--- src/rtl/sram_burst_reader.sv ---
// ============================================================================
// Module   : sram_burst_reader
// Purpose  : Read-side initiator for a single-port synchronous SRAM
//            (1-cycle read latency). On start, streams LEN words beginning
//            at BASE, ascending or descending, out a valid/ready port. A
//            2-entry output buffer hides the SRAM latency, so the stream
//            runs at one word per cycle while outReady stays high.
// Ports    : CLK, reset            - clock, synchronous active-high reset
//            start, baseAddr,
//            length, descend       - burst request (sampled only in IDLE)
//            address, write,
//            dataInput, dataOutput - SRAM side (write/dataInput tied 0)
//            outData, outValid,
//            outReady              - output stream, beat = valid & ready
//            busy, done, error     - status; done/error are 1-cycle pulses
// Config   : SRAM_READER_WRAP_EN - when defined, the start range check is
//            removed, addresses wrap modulo 2^A and error is always 0.
// Revision : 1.0 - initial release
// ============================================================================
`default_nettype none

module sram_burst_reader #(
  parameter int A = 11,
  parameter int W = 16
) (
  input  logic         CLK,
  input  logic         reset,
  input  logic         start,
  input  logic [A-1:0] baseAddr,
  input  logic [A:0]   length,
  input  logic         descend,
  output logic [A-1:0] address,
  output logic         write,
  output logic [W-1:0] dataInput,
  input  logic [W-1:0] dataOutput,
  output logic [W-1:0] outData,
  output logic         outValid,
  input  logic         outReady,
  output logic         busy,
  output logic         done,
  output logic         error
);

  typedef enum logic [1:0] {
    S_IDLE  = 2'd0,
    S_ISSUE = 2'd1,
    S_DRAIN = 2'd2
  } state_t;

  state_t       state_q, state_d;
  logic [A-1:0] addr_q, addr_d;
  logic [A:0]   remaining_q, remaining_d;
  logic         desc_q, desc_d;
  logic         in_flight_q, in_flight_d;
  logic [W-1:0] buf0_q, buf0_d;
  logic [W-1:0] buf1_q, buf1_d;
  logic [1:0]   buf_count_q, buf_count_d;
  logic         busy_q, busy_d;
  logic         done_q, done_d;
  logic         error_q, error_d;

  logic         pop;
  logic         issue;
  logic         range_bad;
  logic [2:0]   occupancy;
  logic [A-1:0] addr_step;

  // Start-time range check: a burst may not run past either end of memory.
  // Widened arithmetic so base+len and base+1 cannot overflow.
`ifdef SRAM_READER_WRAP_EN
  assign range_bad = 1'b0;
`else
  logic [A+1:0] asc_end;
  logic [A:0]   desc_room;
  assign asc_end   = {2'b00, baseAddr} + {1'b0, length};
  assign desc_room = {1'b0, baseAddr} + {{A{1'b0}}, 1'b1};
  assign range_bad = descend ? (length > desc_room)
                             : (asc_end > ({{(A+1){1'b0}}, 1'b1} << A));
`endif

  always_comb begin
    state_d     = state_q;
    addr_d      = addr_q;
    remaining_d = remaining_q;
    desc_d      = desc_q;
    buf0_d      = buf0_q;
    buf1_d      = buf1_q;
    buf_count_d = buf_count_q;
    busy_d      = busy_q;
    done_d      = 1'b0;
    error_d     = 1'b0;

    pop = (buf_count_q != 2'd0) && outReady;

    // A read issued now lands in the buffer two edges later; allow it only
    // if the buffer is guaranteed a free slot by then.
    occupancy   = {1'b0, buf_count_q} + {2'b00, in_flight_q};
    issue       = (state_q == S_ISSUE) && (occupancy < (3'd2 + {2'b00, pop}));
    in_flight_d = issue;

    addr_step = desc_q ? (addr_q - {{(A-1){1'b0}}, 1'b1})
                       : (addr_q + {{(A-1){1'b0}}, 1'b1});

    // In-order 2-entry FIFO: buf0 is always the head.
    unique case ({in_flight_q, pop})
      2'b10: begin
        if (buf_count_q == 2'd0) buf0_d = dataOutput;
        else                     buf1_d = dataOutput;
        buf_count_d = buf_count_q + 2'd1;
      end
      2'b01: begin
        buf0_d      = buf1_q;
        buf_count_d = buf_count_q - 2'd1;
      end
      2'b11: begin
        if (buf_count_q == 2'd1) begin
          buf0_d = dataOutput;
        end else begin
          buf0_d = buf1_q;
          buf1_d = dataOutput;
        end
      end
      default: ;
    endcase

    unique case (state_q)
      S_IDLE: begin
        if (start) begin
          if (range_bad) begin
            error_d = 1'b1;
          end else begin
            addr_d      = baseAddr;
            remaining_d = length;
            desc_d      = descend;
            busy_d      = 1'b1;
            state_d     = (length == '0) ? S_DRAIN : S_ISSUE;
          end
        end
      end
      S_ISSUE: begin
        if (issue) begin
          remaining_d = remaining_q - {{A{1'b0}}, 1'b1};
          // Hold the last address rather than stepping past the burst end.
          if (remaining_q == {{A{1'b0}}, 1'b1}) state_d = S_DRAIN;
          else                                  addr_d  = addr_step;
        end
      end
      S_DRAIN: begin
        // Look at next-cycle occupancy so done follows the last beat directly.
        if ((buf_count_d == 2'd0) && !in_flight_d) begin
          state_d = S_IDLE;
          busy_d  = 1'b0;
          done_d  = 1'b1;
        end
      end
      default: state_d = S_IDLE;
    endcase
  end

  always_ff @(posedge CLK) begin
    if (reset) begin
      state_q     <= S_IDLE;
      addr_q      <= '0;
      remaining_q <= '0;
      desc_q      <= 1'b0;
      in_flight_q <= 1'b0;
      buf0_q      <= '0;
      buf1_q      <= '0;
      buf_count_q <= 2'd0;
      busy_q      <= 1'b0;
      done_q      <= 1'b0;
      error_q     <= 1'b0;
    end else begin
      state_q     <= state_d;
      addr_q      <= addr_d;
      remaining_q <= remaining_d;
      desc_q      <= desc_d;
      in_flight_q <= in_flight_d;
      buf0_q      <= buf0_d;
      buf1_q      <= buf1_d;
      buf_count_q <= buf_count_d;
      busy_q      <= busy_d;
      done_q      <= done_d;
      error_q     <= error_d;
    end
  end

  assign address   = addr_q;
  assign write     = 1'b0;
  assign dataInput = '0;
  assign outData   = buf0_q;
  assign outValid  = (buf_count_q != 2'd0);
  assign busy      = busy_q;
  assign done      = done_q;
  assign error     = error_q;

endmodule

`default_nettype wire

--- config.mk ---
export PLATFORM = asap7
export DESIGN_NAME = sram_burst_reader
export DESIGN_NICKNAME = d
export VERILOG_FILES = /design/src/rtl/sram_burst_reader.sv
export SDC_FILE = /design/constraint.sdc
export NUM_CORES = 1
export LEC_CHECK = 0
export BUFFER_PORTS_ARGS = -buffer_cell BUFx3_ASAP7_75t_R
export CAP_MARGIN = 25
export CORE_ASPECT_RATIO = 0.9
export CORE_MARGIN = 1
export CORE_UTILIZATION = 55
export CORNER = TC
export DETAILED_ROUTE_END_ITERATION = 8
export PLACE_DENSITY = 0.78
export SYNTH_ARGS = -nofsm -noshare
export SYNTH_HDL_FRONTEND = slang
export SYNTH_SLANG_ARGS = --single-unit
--- constraint.sdc ---
# times in ps, capacitances in fF
create_clock -name CLK -period 545 [get_ports CLK]
set_input_delay 27.25 -clock CLK [delete_from_list [all_inputs] [get_ports CLK]]
set_output_delay 27.25 -clock CLK [all_outputs]
set_load 2 [all_outputs]
--- asap7_excerpts/config.mk ---
# Excerpt of asap7/config.mk
# The design's config.mk overrides what is set with ?=.
export DONT_USE_CELLS          = *x1p*_ASAP7* *xp*_ASAP7*
export DONT_USE_CELLS          += SDF* ICG*
export IO_PLACER_H             ?= M4
export IO_PLACER_V             ?= M5
export PLACE_DENSITY ?= 0.60
export MIN_ROUTING_LAYER       ?= M2
export MIN_CLK_ROUTING_LAYER   ?= M4
export MAX_ROUTING_LAYER       ?= M7
--- asap7_excerpts/tech.lef ---
# Excerpt of asap7/lef/asap7_tech_1x_201209.lef
LAYER M1
  TYPE ROUTING ;
  DIRECTION VERTICAL ;
  PITCH 0.036 ;
  WIDTH 0.018 ;
END M1
LAYER M2
  TYPE ROUTING ;
  DIRECTION HORIZONTAL ;
  WIDTH 0.018 ;
  PITCH 0.045 0.036 ;
END M2
LAYER M3
  TYPE ROUTING ;
  DIRECTION VERTICAL ;
  PITCH 0.036 ;
  WIDTH 0.018 ;
END M3
LAYER M4
  TYPE ROUTING ;
  DIRECTION HORIZONTAL ;
  PITCH 0.048 ;
  WIDTH 0.024 ;
END M4
LAYER M5
  TYPE ROUTING ;
  DIRECTION VERTICAL ;
  PITCH 0.048 ;
  WIDTH 0.024 ;
END M5
LAYER M6
  TYPE ROUTING ;
  DIRECTION HORIZONTAL ;
  PITCH 0.064 ;
  WIDTH 0.032 ;
END M6
LAYER M7
  TYPE ROUTING ;
  DIRECTION VERTICAL ;
  PITCH 0.064 ;
  WIDTH 0.032 ;
  TYPE ROUTING ;
  DIRECTION VERTICAL ;
END M7
# Excerpt of asap7/lef/asap7sc7p5t_28_R_1x_220121a.lef
SITE asap7sc7p5t
  CLASS CORE ;
  SIZE 0.054 BY 0.270 ;
END asap7sc7p5t
--- asap7_excerpts/setRC.tcl ---
# Excerpt of asap7/setRC.tcl
# kohm/um and fF/um, for estimates until the routed wires are extracted.
set_layer_rc -layer M2 -resistance 4.62311E-02 -capacitance 1.84542E-01
set_layer_rc -layer M3 -resistance 3.63251E-02 -capacitance 1.53955E-01
set_layer_rc -layer M4 -resistance 2.03083E-02 -capacitance 1.89434E-01
set_layer_rc -layer M5 -resistance 1.93005E-02 -capacitance 1.71593E-01
set_layer_rc -layer M6 -resistance 1.18619E-02 -capacitance 1.76146E-01
set_layer_rc -layer M7 -resistance 1.25311E-02 -capacitance 1.47030E-01
set_wire_rc -signal -resistance 3.23151E-02 -capacitance 1.73323E-01
set_wire_rc -clock -resistance 5.13971E-02 -capacitance 1.44549E-01
--- asap7_excerpts/cells.lib ---
/* Parts of the Liberty data used for synthesis and timing (excerpt, values as in the source).
   Cells: for some kinds of gate, the type with the most total area after synthesis of run 1. It
   also covers part of the worst setup path after layout of run 1. Delay tables are given for some
   arcs of that path. The other tables are samples, cut to their first index points. All files have
   the units and conditions of the first. Everything else is left out. */
/* asap7/lib/NLDM/asap7sc7p5t_OA_RVT_TT_nldm_211120.lib.gz */
library (asap7sc7p5t_OA_RVT_TT_nldm_211120) {
  delay_model : table_lookup;
  capacitive_load_unit (1,ff);
  leakage_power_unit : "1pW";
  time_unit : "1ps";
  voltage_unit : "1V";
  nom_temperature : 25;
  nom_voltage : 0.7;
  operating_conditions (PVT_0P7V_25C) {
    process : 1;
    temperature : 25;
    voltage : 0.7;
  }
  lu_table_template (delay_template_7x7_x1) {
    variable_1 : input_net_transition;
    variable_2 : total_output_net_capacitance;
  }
  power_lut_template (power_template_7x7_x1) {
    variable_1 : input_transition_time;
    variable_2 : total_output_net_capacitance;
  }
  cell (OA211x2_ASAP7_75t_R) {
    area : 0.11664;
    leakage_power () {
      value : 158.446;
    }
    pin (Y) {
      direction : output;
      function : "(A1 * B * C) + (A2 * B * C)";
      max_capacitance : 92.16;
      internal_power () {
        related_pin : "C";
        when : "(!A1 * A2 * B)";
        rise_power (power_template_7x7_x1) {
          index_1 ("5, 10, 20");
          index_2 ("1.44, 2.88, 5.76");
          values ( \
            "0.182451, 0.188444, 0.196101", \
            "0.18054, 0.186668, 0.194851", \
            "0.179179, 0.184837, 0.192528" \
          );
        }
      }
    }
    pin (A1) {
      direction : input;
      capacitance : 0.488092;
    }
    pin (A2) {
      direction : input;
      capacitance : 0.516908;
    }
    pin (B) {
      direction : input;
      capacitance : 0.393812;
    }
    pin (C) {
      direction : input;
      capacitance : 0.404454;
    }
  }
  cell (OA21x2_ASAP7_75t_R) {
    area : 0.10206;
    pin (Y) {
      direction : output;
      function : "(A1 * B) + (A2 * B)";
      max_capacitance : 92.16;
      timing () {
        related_pin : "A1";
        timing_sense : positive_unate;
        timing_type : combinational;
        cell_rise (delay_template_7x7_x1) {
          index_1 ("5, 10, 20, 40, 80, 160, 320");
          index_2 ("1.44, 2.88, 5.76, 11.52, 23.04, 46.08, 92.16");
          values ( \
            "21.0349, 24.7127, 31.0961, 42.888, 65.8592, 111.526, 202.702", \
            "22.5516, 26.2269, 32.6024, 44.4034, 67.3865, 113.053, 204.213", \
            "25.8528, 29.4723, 35.859, 47.6353, 70.6087, 116.278, 207.46", \
            "31.4207, 35.1185, 41.488, 53.3278, 76.3307, 122.024, 213.208", \
            "39.0918, 42.889, 49.3248, 61.2205, 84.3366, 130.022, 221.215", \
            "49.5126, 53.5061, 60.0619, 71.9549, 95.0135, 140.977, 232.102", \
            "62.9081, 67.4055, 74.4146, 86.3333, 109.276, 155.125, 246.276" \
          );
        }
      }
    }
    pin (A1) {
      direction : input;
      capacitance : 0.554684;
    }
    pin (A2) {
      direction : input;
      capacitance : 0.584891;
    }
    pin (B) {
      direction : input;
      capacitance : 0.572654;
    }
  }
}
/* asap7/lib/NLDM/asap7sc7p5t_SEQ_RVT_TT_nldm_220123.lib */
library (asap7sc7p5t_SEQ_RVT_TT_nldm_220123) {
  power_lut_template (passive_power_template_7x1) {
    variable_1 : input_transition_time;
  }
  cell (DFFHQNx1_ASAP7_75t_R) {
    area : 0.2916;
    leakage_power () {
      value : 229.737;
    }
    pin (QN) {
      direction : output;
      function : "IQN";
      max_capacitance : 46.08;
    }
    pin (CLK) {
      direction : input;
      capacitance : 0.474736;
      internal_power () {
        when : "(!D * !QN)";
        fall_power (passive_power_template_7x1) {
          index_1 ("5, 10, 20");
          values ( \
            "0.573837, 0.570405, 0.564506" \
          );
        }
      }
    }
    pin (D) {
      direction : input;
      capacitance : 0.558822;
    }
    ff (IQN,IQNN) {
      clocked_on : "CLK";
      next_state : "!D";
    }
  }
}
/* asap7/lib/NLDM/asap7sc7p5t_SIMPLE_RVT_TT_nldm_211120.lib.gz */
library (asap7sc7p5t_SIMPLE_RVT_TT_nldm_211120) {
  lu_table_template (delay_template_7x7_x1) {
    variable_1 : input_net_transition;
    variable_2 : total_output_net_capacitance;
  }
  cell (NAND2x1_ASAP7_75t_R) {
    area : 0.08748;
    leakage_power () {
      value : 91.2355;
    }
    pin (Y) {
      direction : output;
      function : "(!A) + (!B)";
      max_capacitance : 46.08;
    }
    pin (A) {
      direction : input;
      capacitance : 0.990183;
    }
    pin (B) {
      direction : input;
      capacitance : 0.990331;
    }
  }
  cell (NOR2x1_ASAP7_75t_R) {
    area : 0.08748;
    pin (Y) {
      direction : output;
      function : "(!A * !B)";
      max_capacitance : 46.08;
      timing () {
        related_pin : "B";
        timing_sense : negative_unate;
        timing_type : combinational;
        cell_rise (delay_template_7x7_x1) {
          index_1 ("5, 10, 20, 40, 80, 160, 320");
          index_2 ("0.72, 1.44, 2.88, 5.76, 11.52, 23.04, 46.08");
          values ( \
            "8.21993, 11.1629, 16.8677, 28.0452, 50.4656, 95.2178, 184.709", \
            "9.71345, 12.7294, 18.3724, 29.6078, 52.0548, 96.8005, 186.4", \
            "12.2779, 15.8252, 21.623, 32.8967, 55.2697, 99.886, 189.438", \
            "15.6756, 20.4139, 27.8606, 39.4473, 61.8779, 106.531, 195.971", \
            "19.9003, 26.358, 36.3008, 51.8688, 75.5422, 120.47, 208.914", \
            "25.2662, 33.8815, 47.4124, 68.0857, 99.8104, 147.629, 237.408", \
            "31.9081, 43.0836, 61.2083, 89.1961, 132.093, 195.567, 292.277" \
          );
        }
      }
    }
    pin (A) {
      direction : input;
      capacitance : 1.00136;
    }
    pin (B) {
      direction : input;
      capacitance : 1.01718;
    }
  }
}
**After elaboration in Yosys (flattened, before gate mapping)**

Cells that the tools add are included.

- Bits in registers: 64
- Input bits: 44
- Logic and storage cells: 96

- Add/sub/neg operators: 9
- Magnitude comparators: 3
- Equality and inequality tests: 16
- Multiplexer cells: 31
- Bitwise operators: 4
- Reductions and logical operators: 22

Operator list:

| kind | count |
|---|---|
| 16-bit 2-to-1 mux | 4 |
| 11-bit 2-to-1 mux | 5 |
| 16-bit case mux with 3 select lines | 1 |
| 12-bit 2-to-1 mux | 3 |
| 16-bit case mux with 2 select lines | 1 |
| 12-bit case mux with 2 select lines | 1 |
| 11-bit case mux with 2 select lines | 1 |
| 2-bit != test, second input constant | 8 |
| 11-bit by 12-bit adder with 13-bit output | 1 |
| 13-bit by 12-bit > comparator with 1-bit output, second input constant | 1 |
| 11-bit by 1-bit adder with 12-bit output, second input constant | 1 |
| 12-bit by 1-bit equality test with 1-bit output, second input constant | 1 |
| 12-bit > comparator | 1 |
| 12-bit zero test | 1 |
| 2-bit 2-to-1 mux | 6 |
| 12-bit by 1-bit subtractor with 12-bit output, second input constant | 1 |
| 11-bit by 1-bit adder with 11-bit output, second input constant | 1 |
| 11-bit by 1-bit subtractor with 11-bit output, second input constant | 1 |
| 5-bit AND reduction | 2 |
| 4-bit AND reduction | 2 |
| 2-bit nonzero test | 4 |
| 2-bit by 1-bit equality test with 1-bit output, second input constant | 3 |
| 2-bit equality test, second input constant | 3 |
| 2-bit zero test | 3 |
| other kinds (18) | 29 |

**Logic depth before layout (Yosys ltp)**

Gate-level depths: netlist of run 1.

- Depth after elaboration: 9
- Gate-level depth with buffers: 15

**Least setup slack after synthesis of run 1**

No wires, ideal clock.

- Path type: input to register
- Start: input port length[0]
- End: register remaining_q[2]
- Arrival time: 451.2 ps
- Required time: 524.6 ps
- Setup slack: 73.4 ps
- Stages on the path: 15
- Path buffers: 3
- Cell sequence: BUFx2 NAND2x1 FAx1 XNOR2x2 AO221x1 OR4x1 OR3x1 OR4x1 OA31x2 OA33x2 BUFx6f AO21x2 BUFx6f AO21x1 OAI22x1

- Cells in the longest elaborated chain, start to end: 5
- Elaborated cells between the ends (all ways): 6
- Those cells by class: add/sub: 1; order compare: 2; eq/ne: 1; mux: 1; reduce/logical: 1

Ends and longest elaborated chain:

| what | line | source |
|---|---|---|
| start, declared | 30 | `input logic [A:0] length,` |
| 11-bit by 12-bit adder with 13-bit output | 75 | `assign asc_end = {2'b00, baseAddr} + {1'b0, length};` |
| 13-bit by 12-bit > comparator with 1-bit output | 78 | `: (asc_end > ({{(A+1){1'b0}}, 1'b1} << A));` |
| 1-bit 2-to-1 mux (*) | 77 | `assign range_bad = descend ? (length > desc_room)` |
| 2-bit != test (no source line) (*) | -- |  |
| 4-bit AND reduction (no source line) (*) | -- |  |
| end signal, assigned | 176 | `remaining_q <= remaining_d;` |
| end, declared | 52 | `logic [A:0] remaining_q, remaining_d;` |

Mark *: on every way between the ends. The rest lies on a longest branch, timed or not.
A chain may end at the register's enable or synchronous reset.

**Final worst setup path of run 1**

- Start: register desc_q
- End: register addr_q[9], in the netlist address[9]

- Cells in the longest elaborated chain, start to end: 4

Ends and longest elaborated chain:

| what | line | source |
|---|---|---|
| start, declared | 53 | `logic desc_q, desc_d;` |
| start signal, assigned | 177 | `desc_q <= desc_d;` |
| 11-bit 2-to-1 mux | 101 | `addr_step = desc_q ? (addr_q - {{(A-1){1'b0}}, 1'b1})` |
| 11-bit 2-to-1 mux | 144 | `if (remaining_q == {{A{1'b0}}, 1'b1}) state_d = S_DRAIN;` |
| 11-bit 2-to-1 mux | 141 | `if (issue) begin` |
| 11-bit case mux with 2 select lines | 126 | `unique case (state_q)` |
| end signal, assigned | 175 | `addr_q <= addr_d;` |
| end, declared | 51 | `logic [A-1:0] addr_q, addr_d;` |

No other way between the ends. The select of a mux whose other input is x is not followed.

**The excerpt's cells in the synthesized netlist of run 1**

Instances and area:

| library cell | count | total area (um^2) |
|---|---|---|
| DFFHQNx1 | 64 | 18.662 |
| OA211x2 | 50 | 5.832 |
| OA21x2 | 50 | 5.103 |
| NAND2x1 | 57 | 4.986 |
| NOR2x1 | 41 | 3.587 |
| types not in the excerpt (34) | 427 | 41.247 |
| all cells | 689 | 79.417 |

**Cell delays on the worst setup path of the routed design of run 1**

Loads are pin plus wire capacitance. Wire resistance can move a delay away from a plain table lookup.

- Path type: register to register
- Launch clock arrival: 61.8 ps

Arc by arc:

| library cell | timing arc | edges | wire delay to the input (ps) | input transition (ps) | load capacitance (fF) | cell delay (ps) | output arrival (ps) |
|---|---|---|---|---|---|---|---|
| DFFHQNx1 | CLK->QN | rise->fall | 0.0 | 21.0 | 1.37 | 55.4 | 117.2 |
| INVx1 | A->Y | fall->rise | 0.1 | 24.3 | 9.55 | 48.0 | 165.3 |
| FAx1 | CI->CON | rise->fall | 0.4 | 90.5 | 4.12 | 60.3 | 226.0 |
| INVx1 | A->Y | fall->rise | 0.2 | 77.6 | 1.57 | 28.6 | 254.8 |
| FAx1 | CI->CON | rise->fall | 0.1 | 33.2 | 4.30 | 44.0 | 298.9 |
| OR4x1 | D->Y | fall->fall | 0.7 | 79.0 | 0.59 | 47.0 | 346.6 |
| AND2x2 | B->Y | fall->fall | 0.0 | 13.7 | 1.63 | 22.4 | 369.0 |
| OR5x1 | E->Y | fall->fall | 0.1 | 10.8 | 0.64 | 46.2 | 415.3 |
| OA21x2 | B->Y | fall->fall | 0.0 | 15.9 | 0.88 | 19.7 | 435.0 |
| XNOR2x2 | B->Y | fall->fall | 0.1 | 9.3 | 0.74 | 25.4 | 460.5 |
| OA21x2 | A2->Y | fall->fall | 0.1 | 9.8 | 1.05 | 24.1 | 484.7 |
| NOR2x1 | B->Y | fall->rise | 0.0 | 11.5 | 0.57 | 9.4 | 494.1 |
| OA21x2 | A1->Y | rise->rise | 0.0 | 19.3 | 0.64 | 23.6 | 517.7 |

- Arrival time: 517.8 ps
- Required time: 595.2 ps
- Setup slack: 77.4 ps

==> metrics.txt, run 1 <==
# TYPE chip_impl_metric gauge
chip_impl_metric{name="floorplan.initialDensity",unit=""} 0.5677
chip_impl_metric{name="path_max_fanout",unit=""} 9
chip_impl_metric{name="numPortBuffers",unit=""} 74
chip_impl_metric{name="synthDominantCellAreaShare",unit=""} 0.2350
chip_impl_metric{name="critPathMaxStageDelay",unit="ps"} 60
chip_impl_metric{name="worst_skew_pair.late_latency",unit="ps"} 63
chip_impl_metric{name="fp.dieW",unit="um"} 14.67
chip_impl_info{name="cpMaxStageDelayCell",value="FAx1"} 1
chip_impl_metric{name="postCtsHoldBufs",unit=""} 18
chip_impl_info{name="critical-path-top-cell-by-count",value="OA21x2"} 1
chip_impl_metric{name="grt_first_pass_wirelength",unit="um"} 2639
chip_impl_metric{name="finalSetupViolCount",unit=""} 0
chip_impl_metric{name="finalClockSkew",unit="ps"} 4.036
chip_impl_metric{name="hold_violations",unit=""} 0
chip_impl_metric{name="count_of_vias_placed_by_the_detailed_router",unit=""} 6295
chip_impl_metric{name="final.min_clock_period",unit="ps"} 467.6
chip_impl_metric{name="ctsResizeCount",unit=""} 0
chip_impl_metric{name="grt_pass1_vias",unit=""} 5728
chip_impl_metric{name="max_cap_violations",unit=""} 0
chip_impl_info{name="hold_path.class",value="input port to flop"} 1
chip_impl_metric{name="clock_sink_count",unit=""} 64
chip_impl_info{name="grt_setup_unrepaired",value="no"} 1
chip_impl_metric{name="cts_max_path_buffers",unit=""} 2
chip_impl_info{name="cp_cell_sequence",value="INVx1, FAx1, INVx1, FAx1, OR4x1, AND2x2, OR5x1, OA21x2, XNOR2x2, OA21x2, NOR2x1, OA21x2"} 1
chip_impl_info{name="synthTopCellsByArea",value="DFFHQNx1, OA211x2, OA21x2"} 1
chip_impl_metric{name="arr_time_crit_path",unit="ps"} 518
chip_impl_metric{name="ys_seq_area_frac",unit=""} 0.2350
chip_impl_metric{name="cts_setup_buffers",unit=""} 0
chip_impl_info{name="cts_root_buffer",value="BUFx4"} 1
chip_impl_metric{name="area.growth.synth_to_final",unit="%"} 9.529
chip_impl_info{name="netlist.top_cell.by_area",value="DFFHQNx1"} 1
chip_impl_metric{name="cp_num_buf_inv",unit=""} 2
chip_impl_info{name="tritoncts",value="built"} 1
chip_impl_metric{name="cts_buffers",unit=""} 9
chip_impl_metric{name="global_route.usage.total",unit=""} 0.1016
chip_impl_metric{name="postRouteAntennaNets",unit=""} 0
chip_impl_metric{name="placeable_core_area",unit="um^2"} 139.9
chip_impl_metric{name="mappedNetlistArea",unit="um^2"} 79.42
chip_impl_metric{name="netlist-cell-type-count",unit=""} 39
chip_impl_metric{name="grt_start_max_net_pins",unit=""} 35
chip_impl_metric{name="pin_count",unit=""} 92
chip_impl_info{name="delay_heaviest_family_cp",value="simple AND/OR/NAND/NOR gates"} 1
chip_impl_metric{name="drv_slew",unit=""} 0
chip_impl_metric{name="worstPathRequired",unit="ps"} 595
chip_impl_metric{name="drt_drc_violations_left",unit=""} 0
chip_impl_metric{name="floorplan.die_area",unit="um^2"} 196.5
chip_impl_metric{name="synthArstFlopShare",unit=""} 0
chip_impl_metric{name="power_per_cell_area",unit="nW/um^2"} 8424
chip_impl_metric{name="dpl.hpwl",unit="um"} 1222
chip_impl_metric{name="peakVddDrop",unit="uV"} 2885
chip_impl_metric{name="grt_overflow",unit=""} 0
chip_impl_metric{name="yosysWarnings",unit=""} 1
chip_impl_metric{name="row_count",unit=""} 41
chip_impl_metric{name="max_slew.worst_pin.slew",unit="ps"} 271.9
chip_impl_metric{name="avgRoutedWirePerCell",unit="um"} 2.018
chip_impl_metric{name="total_number_of_nets_in_the_final_design",unit=""} 789
chip_impl_metric{name="synthesis.area_per_instance",unit="um^2"} 0.1153
chip_impl_metric{name="antenna_cells",unit=""} 0
chip_impl_metric{name="vertical_extent_of_the_die",unit="um"} 13.40
chip_impl_info{name="timing.critical_path.from_type",value="flop"} 1
chip_impl_metric{name="worst_setup_hold_path_clk_slew",unit="ps"} 23
chip_impl_metric{name="cts.htree.levels",unit=""} 3
chip_impl_info{name="status",value="completed"} 1
chip_impl_info{name="yosys-top-cells-count",value="INVx1, DFFHQNx1, BUFx2"} 1
chip_impl_metric{name="final.setup.tns",unit="ps"} 0
chip_impl_metric{name="fin_worst_hold_slack",unit="ps"} 10.69
chip_impl_metric{name="power_leakage",unit="uW"} 0.07711
chip_impl_metric{name="drt_pass1_iterations",unit=""} 4
chip_impl_info{name="endpoint_kind",value="flop"} 1
chip_impl_info{name="ys_dominant_reg_cell",value="DFFHQNx1"} 1
chip_impl_metric{name="fmax",unit="MHz"} 2138
chip_impl_info{name="synth.most_common_cell",value="INVx1"} 1
chip_impl_metric{name="dr_iter_0_viols",unit=""} 197
chip_impl_metric{name="maxSlewHeadroom",unit=""} 0.1504
chip_impl_metric{name="synth-seq-cells",unit=""} 64
chip_impl_metric{name="routed_wl",unit="um"} 1673
chip_impl_metric{name="final.period_utilization",unit=""} 0.8580
chip_impl_metric{name="detail_route.vias_per_cell",unit=""} 7.593
chip_impl_info{name="timing.setup.critical_path_class",value="flop to flop"} 1
chip_impl_metric{name="drive_above_1_share",unit=""} 0.4150
chip_impl_metric{name="gate_count_post_synth",unit=""} 689
chip_impl_metric{name="routability_congestion",unit=""} 0.5862
[cells by family after synthesis]
| kind of cell | Yosys count | share of synthesized area |
|---|---|---|
| AND/OR/NAND/NOR | 239 | 0.2752 |
| XOR/XNOR | 33 | 0.06683 |
| flip-flops | 64 | 0.2350 |
| other | 1 | 0.0005508 |
| buffers and inverters | 140 | 0.1120 |
| AO/OA/AOI/OAI | 203 | 0.2928 |
| adder cells (fa/ha/maj) | 9 | 0.01762 |
[power by group]
group          internal [uW]  leakage [uW]  switching [uW]
clock network           70.0       0.00281            53.2
logic                    191        0.0601             185
registers                194        0.0142            39.5
total                    455        0.0771             277
[worst min-delay path, cell delays in order]
cell and delay [ps]:
BUFx2 15, BUFx3 16, OA211x2 30
[flip-flops by register name, indices dropped and copies added, names as in the netlist]
| signal | flops |
|---|---|
| buf1_q | 16 |
| outData | 16 |
| in_flight_q | 1 |
| address | 11 |
| desc_q | 1 |
| remaining_q | 12 |
| error | 1 |
| done | 1 |
| busy | 1 |
| state_q | 2 |
| buf_count_q | 2 |
[per-stage QoR]
stage	cell area, um^2	instances	power [uW]	setup WS, ps	utilization
final	86.98	829	732.8	77.38	0.6218
after global routing	86.98	829	755.9	60.01	0.6218
after CTS	86.91	828	731.9	78.76	0.6213
after detailed placement	83.47	794	610.4	51.09	0.5967
after global placement	83.47	794	604.5	59.99	0.5967
after floorplan	80.12	705	562.1	73.44	-
[cells in the final DEF (no fill, tap or decap), types with 2 or more instances in the layout]
cell type  count
AO21x1        53
AND3x1        32
OR2x2         14
OAI21x1        2
NAND3x1        3
XOR2x2        12
AO31x2         6
OR5x1          3
BUFx4          9
BUFx2         20
XNOR2x2       20
AOI211x1       8
OA21x2        50
TIELOx1       17
NOR2x1        41
BUFx3         78
AO22x1         4
OR4x1         15
OA31x2         2
AOI221x1       2
FAx1           3
AND5x1         4
AND4x1        16
AO32x1         5
AND2x2        34
INVx1         68
MAJx2          6
DFFHQNx1      64
OA211x2       50
BUFx10         2
NAND2x1       57
AOI21x1       11
OR3x1         19
AO221x1        7
[area by class of cell]
class	count	area [um^2]
Multi-Input combinational cell	484	51.82
Tap cell	82	2.391
Tie cell	17	0.7436
Clock buffer	14	1.954
Timing Repair Buffer	97	8.209
Sequential cell	64	18.66
Fill cell	758	52.90
Clock inverter	2	0.1750
Inverter	69	3.033
[per-layer routing]
metal / vias up / global-route usage / wire length, um
M1: 2459 / - / -
M2: 3354 / 0.2368 / 619
M7: - / 0 / 0
M6: 0 / 0 / 0
M5: 0 / 0.02788 / 54
M3: 420 / 0.1999 / 806
M4: 62 / 0.03101 / 191
[final timing paths]
check                                   start  depth (start not counted)          to  slack (ps)
worst max-delay path                   desc_q                         12  address[9]          77
worst min-delay path            dataOutput[1]                          3   buf1_q[1]          11
worst max register to register         desc_q                         12  address[9]          77
worst min register to register           busy                          1        busy          62
Power figures use the tool's default switching activity.
==> run 2, diff against run 1 <==
- CORE_MARGIN: 1 -> not set
- CTS_BUF_LIST: not set -> BUFx8_ASAP7_75t_R
==> run 2 against run 1 <==
Die area unchanged; critical path type unchanged; clock skew down 1.1 ps; register-to-register slack about the same; sequential power about the same; first-iteration DRC count down 8.1%; cell area down 1.5%; critical path depth unchanged; clock power about the same; utilization down 0.91 points; worst hold slack worse by 7.1 ps.
==> metrics.txt, run 2 (same netlist as run 1, synthesis figures left out) <==
# TYPE chip_impl_metric gauge
chip_impl_metric{name="routability_congestion",unit=""} 0.5862
chip_impl_metric{name="routed_wl",unit="um"} 1653
chip_impl_metric{name="pin_count",unit=""} 92
chip_impl_metric{name="hold_violations",unit=""} 0
chip_impl_metric{name="worstPathRequired",unit="ps"} 587
chip_impl_metric{name="critPathMaxStageDelay",unit="ps"} 60
chip_impl_metric{name="floorplan.initialDensity",unit=""} 0.5677
chip_impl_metric{name="finalInstanceArea",unit="um^2"} 85.72
chip_impl_metric{name="final.setup.tns",unit="ps"} 0
chip_impl_info{name="layout.cells.most_common_list",value="BUFx3, INVx1, DFFHQNx1, NAND2x1, AO21x1"} 1
chip_impl_info{name="most_frequent_standard_cell_in_the_layout_excluding_fill_and_tap_cells",value="BUFx3"} 1
chip_impl_metric{name="drt_drc_violations_left",unit=""} 0
chip_impl_metric{name="fp.dieW",unit="um"} 14.67
chip_impl_metric{name="count_of_vias_placed_by_the_detailed_router",unit=""} 6255
chip_impl_metric{name="detail_route.vias_per_cell",unit=""} 7.713
chip_impl_metric{name="floorplan.die_area",unit="um^2"} 196.5
chip_impl_info{name="timing.critical_path.from_type",value="flop"} 1
chip_impl_metric{name="grt_first_pass_wirelength",unit="um"} 2618
chip_impl_metric{name="n_fill_cell",unit=""} 759
chip_impl_metric{name="total_number_of_nets_in_the_final_design",unit=""} 771
chip_impl_info{name="critical-path-top-cell-by-count",value="OA21x2"} 1
chip_impl_metric{name="cts_max_path_buffers",unit=""} 2
chip_impl_metric{name="grt_start_max_net_pins",unit=""} 35
chip_impl_metric{name="placeable_core_area",unit="um^2"} 139.9
chip_impl_metric{name="cts.htree.levels",unit=""} 3
chip_impl_metric{name="antenna_cells",unit=""} 0
chip_impl_info{name="delay_heaviest_family_cp",value="simple AND/OR/NAND/NOR gates"} 1
chip_impl_info{name="endpoint_kind",value="flop"} 1
chip_impl_metric{name="ctsResizeCount",unit=""} 0
chip_impl_metric{name="postRouteAntennaNets",unit=""} 0
chip_impl_metric{name="path_max_fanout",unit=""} 9
chip_impl_metric{name="maxSlewHeadroom",unit=""} 0.1575
chip_impl_metric{name="detailed_place.area",unit="um^2"} 83.47
chip_impl_info{name="cts_root_buffer",value="BUFx8"} 1
chip_impl_metric{name="cts_buffers",unit=""} 9
chip_impl_metric{name="max_cap_violations",unit=""} 0
chip_impl_metric{name="route.layer.m2.wl",unit="um"} 619
chip_impl_metric{name="final.min_clock_period",unit="ps"} 466.4
chip_impl_metric{name="worst_setup_hold_path_clk_slew",unit="ps"} 16
chip_impl_metric{name="grt_overflow",unit=""} 0
chip_impl_metric{name="drive_above_1_share",unit=""} 0.3992
chip_impl_metric{name="dpl.hpwl",unit="um"} 1222
chip_impl_metric{name="grt_pass1_vias",unit=""} 5630
chip_impl_metric{name="vertical_extent_of_the_die",unit="um"} 13.40
chip_impl_metric{name="finalSetupViolCount",unit=""} 0
chip_impl_metric{name="finalClockSkew",unit="ps"} 2.959
chip_impl_metric{name="worst_skew_pair.late_latency",unit="ps"} 54
chip_impl_info{name="cpMaxStageDelayCell",value="FAx1"} 1
chip_impl_metric{name="clock_sink_count",unit=""} 64
chip_impl_metric{name="power_per_cell_area",unit="nW/um^2"} 8520
chip_impl_metric{name="peakVddDrop",unit="uV"} 2941
chip_impl_metric{name="cp_num_buf_inv",unit=""} 2
chip_impl_info{name="hold_path.class",value="input port to flop"} 1
chip_impl_metric{name="fmax",unit="MHz"} 2144
chip_impl_info{name="cp_cell_sequence",value="INVx1, FAx1, INVx1, FAx1, OR4x1, AND2x2, OR5x1, OA21x2, XNOR2x2, OA21x2, NOR2x1, OA21x2"} 1
chip_impl_info{name="timing.setup.critical_path_class",value="flop to flop"} 1
chip_impl_metric{name="global_route.usage.total",unit=""} 0.1011
chip_impl_metric{name="multiInputGateArea",unit="um^2"} 51.82
chip_impl_info{name="status",value="completed"} 1
chip_impl_metric{name="area.growth.synth_to_final",unit="%"} 7.931
chip_impl_metric{name="drt_pass1_iterations",unit=""} 4
chip_impl_metric{name="drv_slew",unit=""} 0
chip_impl_metric{name="max_slew.worst_pin.slew",unit="ps"} 269.6
chip_impl_metric{name="numPortBuffers",unit=""} 74
chip_impl_metric{name="arr_time_crit_path",unit="ps"} 508
chip_impl_metric{name="avgRoutedWirePerCell",unit="um"} 2.038
chip_impl_metric{name="area.sequential",unit="um^2"} 18.66
chip_impl_metric{name="power_leakage",unit="uW"} 0.07590
chip_impl_metric{name="routed-wl-m3",unit="um"} 788
chip_impl_metric{name="dr_iter_0_viols",unit=""} 181
chip_impl_metric{name="row_count",unit=""} 41
chip_impl_metric{name="final.period_utilization",unit=""} 0.8557
chip_impl_info{name="tritoncts",value="built"} 1
chip_impl_info{name="grt_setup_unrepaired",value="no"} 1
chip_impl_metric{name="m4_wirelength",unit="um"} 191
## run 2: cell count changes in the layout (fill, tap and decap cells not counted)
cell    previous run  this run
INVx4              0         1
BUFx8              0        10
BUFx10             2         0
BUFx4f             1         0
BUFx4              9         0
BUFx24             1         0
BUFx2             20         1
INVx1             68        69
INVx2              1         3
## run 2: cell type report
class | count | area share
Multi-Input combinational cell | 484 | 0.6045
Inverter | 69 | 0.03538
Tie cell | 17 | 0.008675
Clock inverter | 6 | 0.004933
Sequential cell | 64 | 0.2177
Timing Repair Buffer | 79 | 0.08046
Tap cell | 82 | 0.02790
Clock buffer | 10 | 0.02041
## run 2: routing by layer
layer	track usage	part of all wire
M2	0.2385	0.37
M3	0.1964	0.48
M4	0.03019	0.12
M5	0.02831	0.032
M6	0	0
M7	0	0
## run 2: path summary, 6_finish.rpt
kind | slack, ps | endpoint | startpoint | cells after the start
min reg2reg | 62 | busy | busy | 1
min | 4 | buf1_q[1] | dataOutput[1] | 2
max | 79 | address[9] | desc_q | 12
max reg2reg | 79 | address[9] | desc_q | 12
## run 2: what timing repair did
item / 4_1_cts / 5_1_grt
setup buffers: 0 / 0
hold buffers: 1 / 0
endpoints found under the setup margin: 0 / 0
endpoints found under the hold margin: 5 / 0
## run 2: worst register-to-register path: stages (launching register included)
cell and delay, ps:
DFFHQNx1 53, INVx1 48, FAx1 61, INVx1 29, FAx1 45, OR4x1 48
AND2x2 23, OR5x1 46, OA21x2 20, XNOR2x2 25, OA21x2 24, NOR2x1 9
OA21x2 24
## run 2: power by group
| part | leakage, uW | internal, uW | switching (uW) |
|---|---|---|---|
| combinational | 0.0589 | 189 | 185 |
| clock | 0.00282 | 65.9 | 54.9 |
| sequential | 0.0142 | 196 | 39.4 |
| total | 0.0759 | 451 | 279 |
## run 2: through the flow
| stage | power, uW | std cells | worst slack (ps) | utilization | hold WS [ps] |
|---|---|---|---|---|---|
| final | 730.3 | 811 | 78.62 | 0.6128 | 3.612 |
| after CTS | 729.9 | 811 | 80.73 | 0.6128 | 2.916 |
| after floorplan | 562.1 | 705 | 73.44 | - | 46.65 |
| after global placement | 604.5 | 794 | 59.99 | 0.5967 | 54.24 |
| after global routing | 753.8 | 811 | 61.40 | 0.6128 | 2.044 |
| after detailed placement | 610.4 | 794 | 51.09 | 0.5967 | 55.24 |
==> run 3, diff against run 2 <==
- PLACE_DENSITY: 0.78 -> 0.81
==> run 3 against run 2 <==
Via count up 0.29%; critical path type unchanged; worst hold slack better by 1.0 ps; utilization unchanged.
==> metrics.txt, run 3 (same netlist as run 1, synthesis figures left out) <==
# TYPE chip_impl_metric gauge
chip_impl_info{name="status",value="completed"} 1
chip_impl_metric{name="vertical_extent_of_the_die",unit="um"} 13.40
chip_impl_metric{name="global_route.usage.total",unit=""} 0.09977
chip_impl_metric{name="fmax",unit="MHz"} 2153
chip_impl_metric{name="final.setup.tns",unit="ps"} 0
chip_impl_info{name="delay_heaviest_family_cp",value="simple AND/OR/NAND/NOR gates"} 1
chip_impl_info{name="cpMaxStageDelayCell",value="FAx1"} 1
chip_impl_metric{name="maxSlewHeadroom",unit=""} 0.1747
chip_impl_metric{name="grt_overflow",unit=""} 0
chip_impl_metric{name="antenna_cells",unit=""} 0
chip_impl_info{name="endpoint_kind",value="flop"} 1
chip_impl_metric{name="setup_slack",unit="ps"} 80.43
chip_impl_info{name="tritoncts",value="built"} 1
chip_impl_metric{name="worst-r2r-cell-count",unit=""} 12
chip_impl_info{name="cp_cell_sequence",value="INVx1, FAx1, INVx1, FAx1, OR4x1, AND2x2, OR5x1, OA21x2, XNOR2x2, OA21x2, NOR2x1, OA21x2"} 1
chip_impl_metric{name="dpl.hpwl",unit="um"} 1201
chip_impl_metric{name="dr_iter_0_viols",unit=""} 182
chip_impl_metric{name="power_per_cell_area",unit="nW/um^2"} 8505
chip_impl_metric{name="hold_violations",unit=""} 0
chip_impl_metric{name="critPathMaxStageDelay",unit="ps"} 59
chip_impl_metric{name="cts_max_path_buffers",unit=""} 2
chip_impl_metric{name="count_of_vias_placed_by_the_detailed_router",unit=""} 6273
chip_impl_metric{name="finalSetupViolCount",unit=""} 0
chip_impl_metric{name="final.period_utilization",unit=""} 0.8524
chip_impl_metric{name="postCtsHoldBufs",unit=""} 1
chip_impl_metric{name="finalClockSkew",unit="ps"} 3.669
chip_impl_metric{name="cts_setup_buffers",unit=""} 0
chip_impl_metric{name="fp.dieW",unit="um"} 14.67
chip_impl_info{name="critical_path.reg2reg.startpoint",value="desc_q"} 1
chip_impl_metric{name="cts.htree.levels",unit=""} 3
chip_impl_info{name="hold_path_end",value="buf1_q[3]"} 1
chip_impl_metric{name="routability_congestion",unit=""} 0.5888
chip_impl_metric{name="pin_count",unit=""} 92
chip_impl_info{name="worstReg2RegEnd",value="address[9]"} 1
chip_impl_info{name="timing.setup.critical_path_class",value="flop to flop"} 1
chip_impl_metric{name="holdPathStages",unit=""} 2
chip_impl_metric{name="grt_start_max_net_pins",unit=""} 35
chip_impl_metric{name="placeable_core_area",unit="um^2"} 139.9
chip_impl_metric{name="total_number_of_nets_in_the_final_design",unit=""} 771
chip_impl_info{name="timing.critical_path.from_type",value="flop"} 1
chip_impl_metric{name="drv_slew",unit=""} 0
chip_impl_metric{name="cts_buffers",unit=""} 9
chip_impl_metric{name="final.min_clock_period",unit="ps"} 464.6
chip_impl_metric{name="max_cap_violations",unit=""} 0
chip_impl_metric{name="detail_route.vias_per_cell",unit=""} 7.735
chip_impl_metric{name="row_count",unit=""} 41
chip_impl_metric{name="power_leakage",unit="uW"} 0.07590
chip_impl_metric{name="setup.reg_to_reg.worst_slack",unit="ps"} 80
chip_impl_metric{name="worst_skew_pair.late_latency",unit="ps"} 54
chip_impl_metric{name="grt_pass1_vias",unit=""} 5711
chip_impl_metric{name="ctsResizeCount",unit=""} 0
chip_impl_metric{name="numPortBuffers",unit=""} 74
chip_impl_info{name="most_frequent_standard_cell_in_the_layout_excluding_fill_and_tap_cells",value="BUFx3"} 1
chip_impl_metric{name="clock_sink_count",unit=""} 64
chip_impl_metric{name="routed_wl",unit="um"} 1625
chip_impl_info{name="grt_setup_unrepaired",value="no"} 1
chip_impl_metric{name="max_slew.worst_pin.slew",unit="ps"} 264.1
chip_impl_metric{name="arr_time_crit_path",unit="ps"} 506
chip_impl_metric{name="worst_setup_hold_path_clk_slew",unit="ps"} 15
chip_impl_info{name="hold_path.class",value="input port to flop"} 1
chip_impl_metric{name="avgRoutedWirePerCell",unit="um"} 2.004
chip_impl_metric{name="dpl_worst_slack",unit="ps"} 54.39
chip_impl_metric{name="cp_num_buf_inv",unit=""} 2
chip_impl_metric{name="floorplan.initialDensity",unit=""} 0.5677
chip_impl_metric{name="area.growth.synth_to_final",unit="%"} 7.931
chip_impl_info{name="worst_hold_startpoint",value="dataOutput[3]"} 1
chip_impl_metric{name="drt_drc_violations_left",unit=""} 0
chip_impl_metric{name="postRouteAntennaNets",unit=""} 0
chip_impl_metric{name="drt_pass1_iterations",unit=""} 4
chip_impl_metric{name="path_max_fanout",unit=""} 9
chip_impl_metric{name="n_fill_cell",unit=""} 766
chip_impl_metric{name="grt_first_pass_wirelength",unit="um"} 2598
chip_impl_info{name="cts_root_buffer",value="BUFx8"} 1
chip_impl_metric{name="worstPathRequired",unit="ps"} 587
chip_impl_metric{name="floorplan.die_area",unit="um^2"} 196.5
chip_impl_metric{name="drive_above_1_share",unit=""} 0.3992
chip_impl_info{name="critical-path-top-cell-by-count",value="OA21x2"} 1
chip_impl_info{name="layout.cells.most_common_list",value="BUFx3, INVx1, DFFHQNx1, NAND2x1, AO21x1"} 1
chip_impl_metric{name="peakVddDrop",unit="uV"} 2815
run 3: cell count changes in the layout (fill, tap and decap cells not counted):
cell	before	now
INVx3	1	0
INVx2	3	4
INVx4	1	0
INVx5	1	2
run 3: metrics by stage:
step	cells	power (uW)	utilization	hold slack (ps)	area, um^2
after floorplan	705	562.1	-	46.65	80.12
after global placement	794	604.0	0.5967	54.10	83.47
after detailed placement	794	608.4	0.5967	54.85	83.47
after CTS	811	727.0	0.6128	4.313	85.72
after global routing	811	753.3	0.6128	3.485	85.72
final	811	729.0	0.6128	4.639	85.72
run 3: area by class of cell:
type / count / area (um^2) / share of cell area
multi-input cells: 484 / 51.82 / 0.6045
flip-flops and latches: 64 / 18.66 / 0.2177
repair buffers: 79 / 6.896 / 0.08046
inverters: 69 / 3.033 / 0.03538
well taps: 82 / 2.391 / 0.02790
clock buffers: 10 / 1.750 / 0.02041
tie cells: 17 / 0.7436 / 0.008675
clock inverters: 6 / 0.4228 / 0.004933
run 3: metal layers:
| layer | global-route usage | routed length, um |
|---|---|---|
| M2 | 0.2320 | 592 |
| M3 | 0.1950 | 778 |
| M4 | 0.03611 | 202 |
| M5 | 0.02408 | 51 |
| M6 | 0 | 0 |
| M7 | 0 | 0 |
run 3: report_power, final:
group	internal, uW	switching, uW
clock network	65.9	55.1
registers	196	39.8
logic	189	183
run 3: worst max path at each step:
| stage | start | endpoint | slack (ps) | depth (start not counted) |
|---|---|---|---|---|
| after floorplan | length[0] | remaining_q[2] | 73 | 15 |
| final | desc_q | address[9] | 80 | 12 |
| after detailed placement | baseAddr[1] | state_q[0] | 54 | 13 |
| after global placement | baseAddr[1] | state_q[0] | 60 | 13 |
| after CTS | desc_q | address[9] | 82 | 12 |
| after global routing | desc_q | address[9] | 59 | 12 |
run 3: worst register-to-register path: cells and delay by family, from the launching register on:
kind / cells / stage delay (ps)
buf+inv: 2 / 76
fa+ha+maj: 2 / 103
xor+xnor: 1 / 25
compound gates: 3 / 68
simple gates: 4 / 127
flops: 1 / 53
